**src/rtl/mem_arbiter.sv**
```systemverilog
`default_nettype none
// ============================================================================
//  Module   : mem_arbiter
//  Purpose  : Two-port (instruction / data) arbiter onto a single-ported
//             word-addressed memory with fixed IDLE -> ISSUE -> DONE latency.
//  Options  : MEM_ARBITER_ROUND_ROBIN_EN -- when defined, simultaneous
//             requests alternate between ports (first tie goes to data);
//             when undefined, the data port always wins ties.
//  Revision : 1.0 - initial release
// ============================================================================
module mem_arbiter (
  input  logic        clk,
  input  logic        reset,
  // instruction port
  input  logic [31:0] i_address,
  input  logic        i_read,
  output logic [31:0] i_readdata,
  output logic        i_waitrequest,
  // data port
  input  logic [31:0] d_address,
  input  logic        d_read,
  input  logic        d_write,
  input  logic [3:0]  d_byteenable,
  input  logic [31:0] d_writedata,
  output logic [31:0] d_readdata,
  output logic        d_waitrequest,
  // memory port
  output logic [11:0] mem_address,
  output logic        mem_read,
  output logic        mem_write,
  output logic [3:0]  mem_byteenable,
  output logic [31:0] mem_writedata,
  input  logic [31:0] mem_readdata
);

  localparam logic [1:0] S_IDLE  = 2'd0;
  localparam logic [1:0] S_ISSUE = 2'd1;
  localparam logic [1:0] S_DONE  = 2'd2;

  localparam logic GRANT_INSTR = 1'b0;
  localparam logic GRANT_DATA  = 1'b1;

  // FSM state and the latched copy of the winning request
  logic [1:0]  state_q, state_d;
  logic        grant_q, grant_d;
  logic [11:0] addr_q,  addr_d;
  logic        wr_q,    wr_d;
  logic [3:0]  be_q,    be_d;
  logic [31:0] wdata_q, wdata_d;

  logic w_i_req;
  logic w_d_req;
  logic w_tie_data;
  logic w_win_data;
  logic w_done_i;
  logic w_done_d;

  // Only the word-address bits within 16 KiB are meaningful; the rest wrap.
  logic w_unused_addr_bits;
  assign w_unused_addr_bits = ^{i_address[31:14], i_address[1:0],
                                d_address[31:14], d_address[1:0]};

  assign w_i_req = i_read;
  assign w_d_req = d_read | d_write;

`ifdef MEM_ARBITER_ROUND_ROBIN_EN
  logic last_grant_q, last_grant_d;

  // A tie goes to whichever port was not granted most recently.
  assign w_tie_data = (last_grant_q == GRANT_INSTR);

  // Remember the most recent grant; it only changes when a request is accepted.
  always_comb begin
    last_grant_d = last_grant_q;
    if ((state_q == S_IDLE) && (w_i_req || w_d_req)) begin
      last_grant_d = w_win_data;
    end
  end

  // last_grant register; resets to INSTR so the first tie goes to data
  always_ff @(posedge clk or posedge reset) begin
    if (reset) begin
      last_grant_q <= GRANT_INSTR;
    end else begin
      last_grant_q <= last_grant_d;
    end
  end
`else
  // Fixed priority: the data port always wins a tie.
  assign w_tie_data = 1'b1;
`endif

  assign w_win_data = w_d_req && (!w_i_req || w_tie_data);

  // State register plus the latched request fields
  always_ff @(posedge clk or posedge reset) begin
    if (reset) begin
      state_q <= S_IDLE;
      grant_q <= GRANT_INSTR;
      addr_q  <= 12'd0;
      wr_q    <= 1'b0;
      be_q    <= 4'd0;
      wdata_q <= 32'd0;
    end else begin
      state_q <= state_d;
      grant_q <= grant_d;
      addr_q  <= addr_d;
      wr_q    <= wr_d;
      be_q    <= be_d;
      wdata_q <= wdata_d;
    end
  end

  // Next-state: arbitrate and capture in IDLE, then step through ISSUE and DONE
  always_comb begin
    state_d = state_q;
    grant_d = grant_q;
    addr_d  = addr_q;
    wr_d    = wr_q;
    be_d    = be_q;
    wdata_d = wdata_q;
    case (state_q)
      S_IDLE: begin
        if (w_i_req || w_d_req) begin
          state_d = S_ISSUE;
          if (w_win_data) begin
            grant_d = GRANT_DATA;
            addr_d  = d_address[13:2];
            wr_d    = d_write;            // read+write together counts as write
            be_d    = d_byteenable;
            wdata_d = d_writedata;
          end else begin
            grant_d = GRANT_INSTR;
            addr_d  = i_address[13:2];
            wr_d    = 1'b0;
            be_d    = 4'hF;
            wdata_d = 32'd0;
          end
        end
      end
      S_ISSUE: state_d = S_DONE;
      S_DONE:  state_d = S_IDLE;
      default: state_d = S_IDLE;
    endcase
  end

  assign w_done_i = (state_q == S_DONE) && (grant_q == GRANT_INSTR);
  assign w_done_d = (state_q == S_DONE) && (grant_q == GRANT_DATA);

  // Outputs: one-cycle memory strobe in ISSUE, one-cycle completion in DONE
  always_comb begin
    mem_read       = (state_q == S_ISSUE) && !wr_q;
    mem_write      = (state_q == S_ISSUE) &&  wr_q;
    mem_address    = addr_q;
    mem_byteenable = be_q;
    mem_writedata  = wdata_q;
    i_readdata     = w_done_i ? mem_readdata : 32'd0;
    d_readdata     = (w_done_d && !wr_q) ? mem_readdata : 32'd0;
    i_waitrequest  = w_i_req && !w_done_i;
    d_waitrequest  = w_d_req && !w_done_d;
  end

endmodule
`default_nettype wire
```
**config.mk**
```make
export PLATFORM = asap7
export DESIGN_NAME = mem_arbiter
export DESIGN_NICKNAME = d
export VERILOG_FILES = /design/src/rtl/mem_arbiter.sv
export SDC_FILE = /design/constraint.sdc
export NUM_CORES = 1
export LEC_CHECK = 0
export BUFFER_PORTS_ARGS = -buffer_cell BUFx2_ASAP7_75t_R
export CAP_MARGIN = 0
export CORE_ASPECT_RATIO = 0.6
export CORE_MARGIN = 1
export CORE_UTILIZATION = 38
export CORNER = TC
export DETAILED_ROUTE_END_ITERATION = 7
export GPL_ROUTABILITY_DRIVEN = 0
export PLACE_DENSITY = 0.84
export SYNTH_ARGS = -nofsm -noshare
export SYNTH_HDL_FRONTEND = slang
export SYNTH_SLANG_ARGS = --single-unit
```
**constraint.sdc**
```tcl
# times in ps, capacitances in fF
create_clock -name clk -period 200 [get_ports clk]
set_input_delay 10 -clock clk [delete_from_list [all_inputs] [get_ports clk]]
set_output_delay 10 -clock clk [all_outputs]
set_load 0.5 [all_outputs]
```
* Yosys cells after proc, flatten, opt, wreduce, memory -nomap -nowiden
Cells that the tools add are included.
** Cells by class
- Eq/ne operators :: 3
- Muxes and demuxes :: 9
- Bitwise gates (word level) :: 2
- Reduce and logical (&&, ||, !) cells :: 13
** Operator list (count)
- two-way mux 32 bit :: 3
- two-way mux 12 bit :: 1
- logical AND 1 bit :: 7
- two-way mux 4 bit :: 1
- case mux 2 bit (2 select lines) :: 1
- zero test 1 bit :: 3
- equality test 2 x 1 -> 1 bit (second input constant) :: 1
- equality test 2 bit (second input constant) :: 1
- zero test 2 bit :: 1
- two-way mux 1 bit :: 2
- two-way mux 2 bit :: 1
- != test 2 bit (second input constant) :: 1
- AND reduction 2 bit :: 1
- logical OR 1 bit :: 1
- inverter 1 bit :: 1
- bitwise OR 1 bit :: 1
** Storage, ports and cells
- Register bits :: 52
- Input port bits :: 137
- Output and inout port bits :: 116
- Logic and storage cells :: 33

* Logic depth before layout (Yosys ltp)
Gate-level depths: netlist of the first run.
- Depth after elaboration :: 4
- Depth in mapped cells :: 5
- Gate-level depth less buffers :: 3

* Worst setup path before layout of the first run
OpenSTA, ideal clock, no wires.
- Path kind :: flip-flop to flip-flop
- Start :: reg state_q[1]
- End :: reg be_q[0] (netlist: mem_byteenable[0])
- Setup time :: 28.5 ps
- Arrival time :: 183.8 ps
- Required time :: 171.5 ps
- Path slack :: -12.3 ps
- Stages on the path, launching flop included :: 6
- Buffers on the path :: 2
- Clock period less this slack :: 212.3 ps
- Cells stage by stage :: DFFASRHQNx1 > AND2x4 > OA21x2 > BUFx4f > BUFx4f > AOI22x1
** On the way
- Cells in the longest elaborated chain, start to end :: 2
** RTL lines
- start, declared :: line 44 : logic [1:0] state_q, state_d;
- start signal, assigned :: line 105 : state_q <= state_d;
- zero test 2 bit :: line 122 : case (state_q)
- AND reduction 2 bit (no line)
- end signal, assigned :: line 102 : be_q <= 4'd0;
- end signal, assigned :: line 109 : be_q <= be_d;
- end, declared :: line 48 : logic [3:0] be_q, be_d;
No other way between the ends.
A chain may end at the register's enable or synchronous reset.

* Final worst setup path of the first run
- Start :: reg grant_q
- End :: out d_readdata[13]
** On the way
- Cells in the longest elaborated chain, start to end :: 3
** RTL lines
- start, declared :: line 45 : logic grant_q, grant_d;
- start signal, assigned :: line 106 : grant_q <= grant_d;
- logical AND 1 bit :: line 148 : assign w_done_d = (state_q == S_DONE) && (grant_q == GRANT_DATA);
- logical AND 1 bit :: line 158 : d_readdata = (w_done_d && !wr_q) ? mem_readdata : 32'd0;
- two-way mux 32 bit :: line 158
- end, declared :: line 25 : output logic [31:0] d_readdata,
No other way between the ends.

==> flow_metrics.tcl, run 1 <==
set metrics [dict create \
    cts-root-buf "BUFx4" \
    async_flop_share 1.00 \
    grt_pass1_vias 4459 \
    cts_sinks 52 \
    critPathMaxStageDelay_ps 68 \
    worstSkewPairLatency_ps 60 \
    fin_ws_ps -68.3 \
    crit_path_end "d_readdata[13]" \
    rr_endpoint "wr_q$_DFFE_PP0P_" \
    dr_wl_m3_um 684 \
    setup_violations 119 \
    synth_area_leaders "DFFASRHQNx1 (48%), AND2x2 (14%), AO22x2 (11%), INVx1 (6.3%), OA21x2 (6.2%)" \
    grt_setup_unrepaired "true" \
    ioPinCount 253 \
    wl_per_cell_um 1.96 \
    grt_usage 0.113 \
    ys_seq_area_frac 0.479 \
    r2r_cells 6 \
    status "finished with violations" \
    first_pass_iters 4 \
    irDropWorstVdd_uv 8300 \
    crit_chain "INVx1 -> AND4x2 -> BUFx6f -> AND2x2 -> BUFx2" \
    synth_top_cell_by_area "DFFASRHQNx1" \
    synth.top_cell.area_share 0.479 \
    cts_tree "done" \
    startpoint "grant_q$_DFFE_PP0P_" \
    fmax_ghz 3.73 \
    io_buffers 212 \
    grt_start_max_net_pins 53 \
    top_layer_used "M5" \
    numCtsBuffers 5 \
    synth_warnings 1 \
    syn-mean-instance-area_um2 0.140 \
    m4WireLength_um 185 \
    slowest_stage "DFFASRHQNx1" \
    core_area_um2 105 \
    yosysMostFrequentCell "AND2x2" \
    std_cell_rows 29 \
    route.vias.total 4649 \
    slew_headroom 0.698 \
    wl_m2_um 486 \
    maxCapViolations 0 \
    slew_violations 0 \
    diodes 0 \
    ys_types 20 \
    leakagePower_uw 0.0654 \
    crit_required_ps 190 \
    r2r-start "state_q[0]$_DFFE_PP0P_" \
    chipWidth_um 15.4 \
    ys_ff_latch 52 \
    power_density_nw_per_um2 27000 \
    ant_nets 0 \
    avgViaCountPerCell 6.09 \
    fin_crit_sh 1.34 \
    syn_area_um2 41.2 \
    drc 0 \
    grt-ovfl-total 0 \
    finalHoldViolCount 0 \
    die_y_um 10.1 \
    holdWs_ps 6.16 \
    dieArea_um2 155 \
    grt_pass1_wl_um 2200 \
    finalSetupTns_ps -5555 \
    tightest_slew_ps 96.8 \
    crit_type "reg -> out" \
    netlist_instances 295 \
    syn2layout_area_growth_pct 80.0 \
    cts_buffer_depth 2 \
    min_period_ps 268 \
    fin_nets 841 \
    violations "negative setup slack" \
    crit_path_end_kind "output pin" \
    hold_class "in -> reg" \
    drt_wl_total_um 1500 \
    clk_pin_slew_worst_paths_ps 30 \
    cts-htree-levels 2 \
    place_ws_ps -10.5 \
    critPathLaunchType "flip-flop" \
    initial_utilization 0.393 \
    rrSetupSlack_ps -37 \
    worst-path-max-fanout 16 \
    ys.flop_type "DFFASRHQNx1" \
    yosys-top-cells-count "AND2x2 (65), INVx1 (59), DFFASRHQNx1 (52)" \
    power.total_uw 2000 \
    arrival_ps 258 \
    fin_worst_skew_ps 3.83 \
    dp.final_hpwl_um 955 \
    post_route_cells_drive_above_1_share 0.722 \
    drtIter0Drc 73 \
]
==> layout by cell type, fill, tap and decap left out, types with 13 or more instances in the layout <==
cell type    count
BUFx6f          18
INVx1           56
OA21x2          25
AO21x1          13
AND2x2          65
DFFASRHQNx1     52
BUFx2          332
AO22x2          32
TIEHIx1         52
==> worst min-delay path by stage <==
stage | from | endpoint | slack, ps | cells after the start
global route | d_address[11] | mem_address[9]$_DFFE_PP0P_ | 4 | 4
floorplan | d_byteenable[0] | mem_byteenable[0]$_DFFE_PP0P_ | 15 | 2
finish | d_address[2] | mem_address[0]$_DFFE_PP0P_ | 6 | 4
CTS | d_address[2] | mem_address[0]$_DFFE_PP0P_ | 6 | 4
detailed placement | d_writedata[0] | mem_writedata[0]$_DFFE_PP0P_ | 33 | 2
global placement | d_writedata[20] | mem_writedata[20]$_DFFE_PP0P_ | 33 | 2
==> metrics by stage <==
step | utilization | area [µm²] | instances
floorplan | - | 43.7 | 346
global placement | 0.575 | 60.3 | 611
detailed placement | 0.575 | 60.3 | 611
CTS | 0.695 | 72.8 | 758
global route | 0.707 | 74.1 | 763
finish | 0.707 | 74.1 | 763
==> flip-flops by register name (all words and copies together) (netlist names) <==
register,count
mem_address,12
mem_byteenable,4
mem_writedata,32
grant_q,1
state_q,2
wr_q,1
==> layer usage <==
metal,track usage,up-vias
M7,0,-
M6,0,0
M2,0.222,2379
M1,-,1702
M4,0.0532,154
M3,0.223,414
M5,0.0550,0
==> final cells by class <==
cell class	count	area, µm²
clock buffer	6	0.714
sequential	52	19.7
tie	52	2.27
fill	484	30.7
inverter	59	2.62
multi-input combinational	163	16.9
timing repair buffer	371	29.9
clock inverter	2	0.219
tap	58	1.69
==> timing repair <==
item                                   CTS  global route
cloned                                   8             4
endpoints found under the hold margin  101             0
hold buffers                           124             0
setup endpoints to repair              118           119
gates resized for setup                 35            27
setup buffers                            8             7
pin swaps                               11            25
==> cells by family (layout without fill, tap and decap cells) <==
family,Yosys count,after routing,synth area share
other,1,52,0.00106
AO/OA/AOI/OAI,75,75,0.220
buffers and inverters,79,438,0.110
flip-flops,52,52,0.479
AND/OR/NAND/NOR,88,88,0.191
==> critical path: cells and delay by family (launching register included) <==
kind	cells	cell delay [ps]
and+or+nand+nor	2	66
buffers and inverters	3	62
DFF	1	68
==> where the power goes <==
group	internal (µW)	switching (µW)
combinational	739	507
clock	73.5	106
sequential	522	55.4
total	1330	668
Note: power is estimated with default switching activity, not from simulation.
==> inputs of run 2 (changes only) <==
--- a/config.mk
+++ b/config.mk
@@ -14,6 +14,7 @@
 export DETAILED_ROUTE_END_ITERATION = 7
 export GPL_ROUTABILITY_DRIVEN = 0
 export PLACE_DENSITY = 0.84
+export REMOVE_ABC_BUFFERS = 1
 export SYNTH_ARGS = -nofsm -noshare
 export SYNTH_HDL_FRONTEND = slang
 export SYNTH_SLANG_ARGS = --single-unit
==> flow_metrics.tcl, run 2 (same netlist as run 1, synthesis figures left out) <==
set metrics [dict create \
    cts_tree "done" \
    finalHoldViolCount 0 \
    dieArea_um2 155 \
    irDropWorstVdd_uv 8930 \
    cts-htree-levels 2 \
    clk_pin_slew_worst_paths_ps 28 \
    top_layer_used "M5" \
    crit_required_ps 190 \
    slew_headroom 0.803 \
    leakagePower_uw 0.0628 \
    dp.final_hpwl_um 961 \
    drc 0 \
    diodes 0 \
    placed_cell_area_um2 61.1 \
    p_seq_frac 0.306 \
    fin_ws_ps -65.0 \
    worst-path-max-fanout 12 \
    power_density_nw_per_um2 26100 \
    dr_wl_m3_um 642 \
    std_cell_rows 29 \
    first_pass_iters 4 \
    io_buffers 212 \
    finalInstanceArea_um2 72.1 \
    cts_buffer_depth 2 \
    final_cell_mix "BUFx2 (320), AND2x2 (65), INVx1 (57)" \
    fin_nets 830 \
    status "finished with violations" \
    grt_usage 0.107 \
    die_y_um 10.1 \
    cts_sinks 52 \
    min_period_ps 265 \
    slew_violations 0 \
    wl_m2_um 440 \
    grt_setup_unrepaired "true" \
    internal_power_uw 1260 \
    setup_violations 119 \
    grt_pass1_wl_um 2130 \
    syn2layout_area_growth_pct 75.2 \
    switching_share 0.331 \
    ioPinCount 253 \
    p_sw_uw 622 \
    power.total_uw 1880 \
    chipWidth_um 15.4 \
    tightest_slew_ps 63.0 \
    ant_nets 0 \
    initial_utilization 0.393 \
    avgViaCountPerCell 5.96 \
    grt_start_max_net_pins 18 \
    pwr-share-clk 0.088 \
    largest_reg_flops 32 \
    crit_type "reg -> out" \
    post_route_cells_drive_above_1_share 0.716 \
    numCtsBuffers 5 \
    grt-ovfl-total 0 \
    fin_worst_skew_ps 3.36 \
    violations "negative setup slack" \
    power_frac_comb 0.606 \
    hold_class "in -> reg" \
    fmax_ghz 3.77 \
    cts-root-buf "BUFx4" \
    critPathLaunchType "flip-flop" \
    grt_pass1_vias 4461 \
    m4WireLength_um 162 \
    fin_crit_sh 1.33 \
    wl_per_cell_um 1.83 \
    worstSkewPairLatency_ps 57 \
    arrival_ps 255 \
    mostFrequentLayoutCell "BUFx2" \
    drtIter0Drc 73 \
    core_area_um2 105 \
    crit_path_end_kind "output pin" \
    maxCapViolations 0 \
    drt_wl_total_um 1380 \
    route.vias.total 4482 \
]
==> run 2: power groups by stage <==
stage               clock [µW]  sequential [µW]  combinational, µW
finish                     166              575               1140
global route               176              580               1190
CTS                        169              574               1120
detailed placement           0              587                957
global placement             0              585                946
floorplan                    0              584                541
==> run 2: metal layers <==
metal,vias up,global-route usage
M1,1680,-
M2,2255,0.208
M3,394,0.219
M4,153,0.0468
M5,0,0.0476
M6,0,0
M7,-,0
==> run 2: per-stage QoR <==
step,setup WS (ps),utilization,instances,TNS [ps],hold slack [ps]
6_report,-65.0,0.688,752,-6433,2.47
4_1_cts,-64.8,0.685,750,-6250,0.258
5_1_grt,-74.0,0.688,752,-7219,0.448
3_5_place_dp,-9.30,0.583,620,-288,29.5
2_1_floorplan,-54.8,-,326,-5053,15.7
3_3_place_gp,-4.51,0.583,620,-133,28.4
==> run 2: area by class of cell <==
cell class | instances | area (µm²)
Tie cell | 52 | 2.27
Inverter | 59 | 2.61
Clock buffer | 7 | 0.787
Sequential cell | 52 | 19.7
Clock inverter | 1 | 0.0729
Fill cell | 514 | 32.7
Multi-Input combinational cell | 163 | 16.9
Tap cell | 58 | 1.69
Timing Repair Buffer | 360 | 28.1
==> run 2: path summary, 6_finish.rpt <==
check	from	endpoint	slack (ps)	depth (start not counted)
min in group asynchronous	reset	mem_writedata[4]$_DFFE_PP0P_	12	5
hold reg to reg	mem_byteenable[2]$_DFFE_PP0P_	mem_byteenable[2]$_DFFE_PP0P_	56	1
max in group asynchronous	reset	mem_writedata[16]$_DFFE_PP0P_	153	5
setup / recovery	state_q[1]$_DFFE_PP0P_	d_readdata[22]	-65	5
hold / removal	d_byteenable[2]	mem_byteenable[2]$_DFFE_PP0P_	2	5
setup reg to reg	state_q[0]$_DFFE_PP0P_	mem_writedata[5]$_DFFE_PP0P_	-55	7
==> run 2: repair_timing <==
action / 4_1_cts / 5_1_grt
cloned: 10 / 1
endpoints found under the hold margin: 62 / 2
gates resized for setup: 29 / 8
setup buffers: 6 / 1
setup endpoints to repair: 103 / 119
pin swaps: 15 / 8
hold buffers: 106 / 2
==> run 2: critical path, cell delays in order (launching register included) <==
cell and delay [ps]:
DFFASRHQNx1 65, INVx1 20, AND4x2 47, BUFx6f 25, AND2x2 22, BUFx2 17
==> inputs of run 3 (changes only) <==
==> constraint.sdc (replaced) <==
# times in ps, capacitances in fF
create_clock -name clk -period 200 [get_ports clk]
set_input_delay 30 -clock clk [delete_from_list [all_inputs] [get_ports clk]]
set_output_delay 30 -clock clk [all_outputs]
set_load 0.5 [all_outputs]
==> flow_metrics.tcl, run 3 (same netlist as run 1, synthesis figures left out) <==
set metrics [dict create \
    status "finished with violations" \
    violations "negative setup slack" \
    critPathLaunchType "flip-flop" \
    std_cell_rows 29 \
    post_route_cells_drive_above_1_share 0.688 \
    crit_required_ps 170 \
    ioPinCount 253 \
    drc 0 \
    grt_setup_unrepaired "true" \
    crit_chain "INVx1 -> AND4x2 -> BUFx6f -> AND2x2 -> BUFx2" \
    io_buffers 212 \
    cts-root-buf "BUFx4" \
    slowest_stage "DFFASRHQNx1" \
    tightest_slew_ps 75.2 \
    fmax_ghz 3.50 \
    grt_pass1_vias 4070 \
    setup_violations 119 \
    core_area_um2 105 \
    place_ws_ps -19.0 \
    holdWs_ps 1.74 \
    grt_start_max_net_pins 20 \
    power_density_nw_per_um2 27800 \
    fin_crit_sh 1.43 \
    finalHoldViolCount 0 \
    cts_tree "done" \
    final_cell_mix "BUFx2 (249), AND2x2 (65), INVx1 (56)" \
    route.vias.total 4104 \
    diodes 0 \
    ant_nets 0 \
    fin_ws_ps -85.6 \
    irDropWorstVdd_uv 8070 \
    dp.final_hpwl_um 951 \
    grt_pass1_wl_um 1960 \
    crit_cells 5 \
    slew_headroom 0.765 \
    drt_wl_total_um 1260 \
    maxCapViolations 0 \
    drtIter0Drc 70 \
    slew_violations 0 \
    fin_nets 765 \
    critPathTopFamily "simple AND/OR/NAND/NOR gates" \
    initial_utilization 0.393 \
    crit_type "reg -> out" \
    grt-ovfl-total 0 \
    multi_input_area_um2 17.1 \
    cts_sinks 52 \
    critPathMaxStageDelay_ps 65 \
    hold_class "in -> reg" \
    clk_pin_slew_worst_paths_ps 29 \
    min_path_cells 3 \
    numCtsBuffers 5 \
    mostFrequentLayoutCell "BUFx2" \
    cts-htree-levels 2 \
    crit_path_end_kind "output pin" \
    min_period_ps 286 \
    cts_buffer_depth 2 \
    path_buf_inv 3 \
    leakagePower_uw 0.0590 \
    die_y_um 10.1 \
    arrival_ps 256 \
    dieArea_um2 155 \
    worst-path-max-fanout 12 \
    wl_per_cell_um 1.84 \
    worstSkewPairLatency_ps 58 \
    grt_usage 0.0986 \
    fin_worst_skew_ps 3.76 \
    seqCellArea_um2 19.7 \
    chipWidth_um 15.4 \
    avgViaCountPerCell 5.98 \
    r2r_cells 7 \
    syn2layout_area_growth_pct 64.6 \
    first_pass_iters 4 \
    largest_reg_flops 32 \
    fill_cells 525 \
]
[run 3: cell types whose count changed in the layout (fill, tap and decap cells not counted), sizes merged]
cell / before / now
BUF: 367 / 299
INV: 60 / 61
NAND2: 1 / 2
[run 3: path summary, 6_finish.rpt]
kind                                                  to                     startpoint  slack (ps)
setup / recovery                          d_readdata[30]         state_q[1]$_DFFE_PP0P_         -86
hold / removal              mem_writedata[9]$_DFFE_PP0P_                 d_writedata[9]           2
setup reg to reg           mem_writedata[15]$_DFFE_PP0P_         state_q[0]$_DFFE_PP0P_         -59
hold reg to reg            mem_byteenable[2]$_DFFE_PP0P_  mem_byteenable[2]$_DFFE_PP0P_          56
max in group asynchronous  mem_writedata[30]$_DFFE_PP0P_                          reset         114
min in group asynchronous     mem_address[7]$_DFFE_PP0P_                          reset          15
[run 3: timing repair]
action	in CTS	in global routing
cloned	11	3
resized for setup	39	13
pin swaps	20	17
hold endpoints to repair	49	1
hold buffers	38	1
setup buffers	6	4
endpoints found under the setup margin	115	119
[run 3: power by group]
part,leakage (µW),switching [µW],internal (µW),total (µW)
combinational,0.0491,476,690,1170
clock,0.000750,94.1,49.9,144
sequential,0.00914,52.2,522,575
total,0.0590,622,1260,1880
[run 3: worst reg2reg max path, stage by stage, from the launching register on]
cell	delay, ps
DFFASRHQNx1	73
BUFx3	29
BUFx6f	18
AND2x4	21
BUFx6f	19
NAND2x2	22
BUFx2	35
AO22x2	27
[run 3: cell type report]
cell class	instances	share of cell area
Clock inverter	2	0.00215
Sequential cell	52	0.291
Tie cell	52	0.0336
Inverter	59	0.0387
Timing Repair Buffer	294	0.350
Tap cell	58	0.0250
Clock buffer	5	0.00753
Multi-Input combinational cell	164	0.252
[run 3: metrics by stage]
| stage | setup TNS, ps | area (µm²) | util | total power (µW) | std cells |
|---|---|---|---|---|---|
| floorplan | -6353 | 41.5 | - | 1130 | 326 |
| global placement | -901 | 61.1 | 0.583 | 1530 | 619 |
| CTS | -7438 | 66.9 | 0.638 | 1830 | 680 |
| finish | -7528 | 67.8 | 0.646 | 1880 | 686 |
| detailed placement | -1114 | 61.1 | 0.583 | 1540 | 619 |
| global route | -8372 | 67.8 | 0.646 | 1960 | 686 |
[run 3: layer usage]
layer	track usage	wire length, µm
M7	0	0
M6	0	0
M3	0.189	548
M2	0.202	429
M4	0.0518	166
M5	0.0429	117
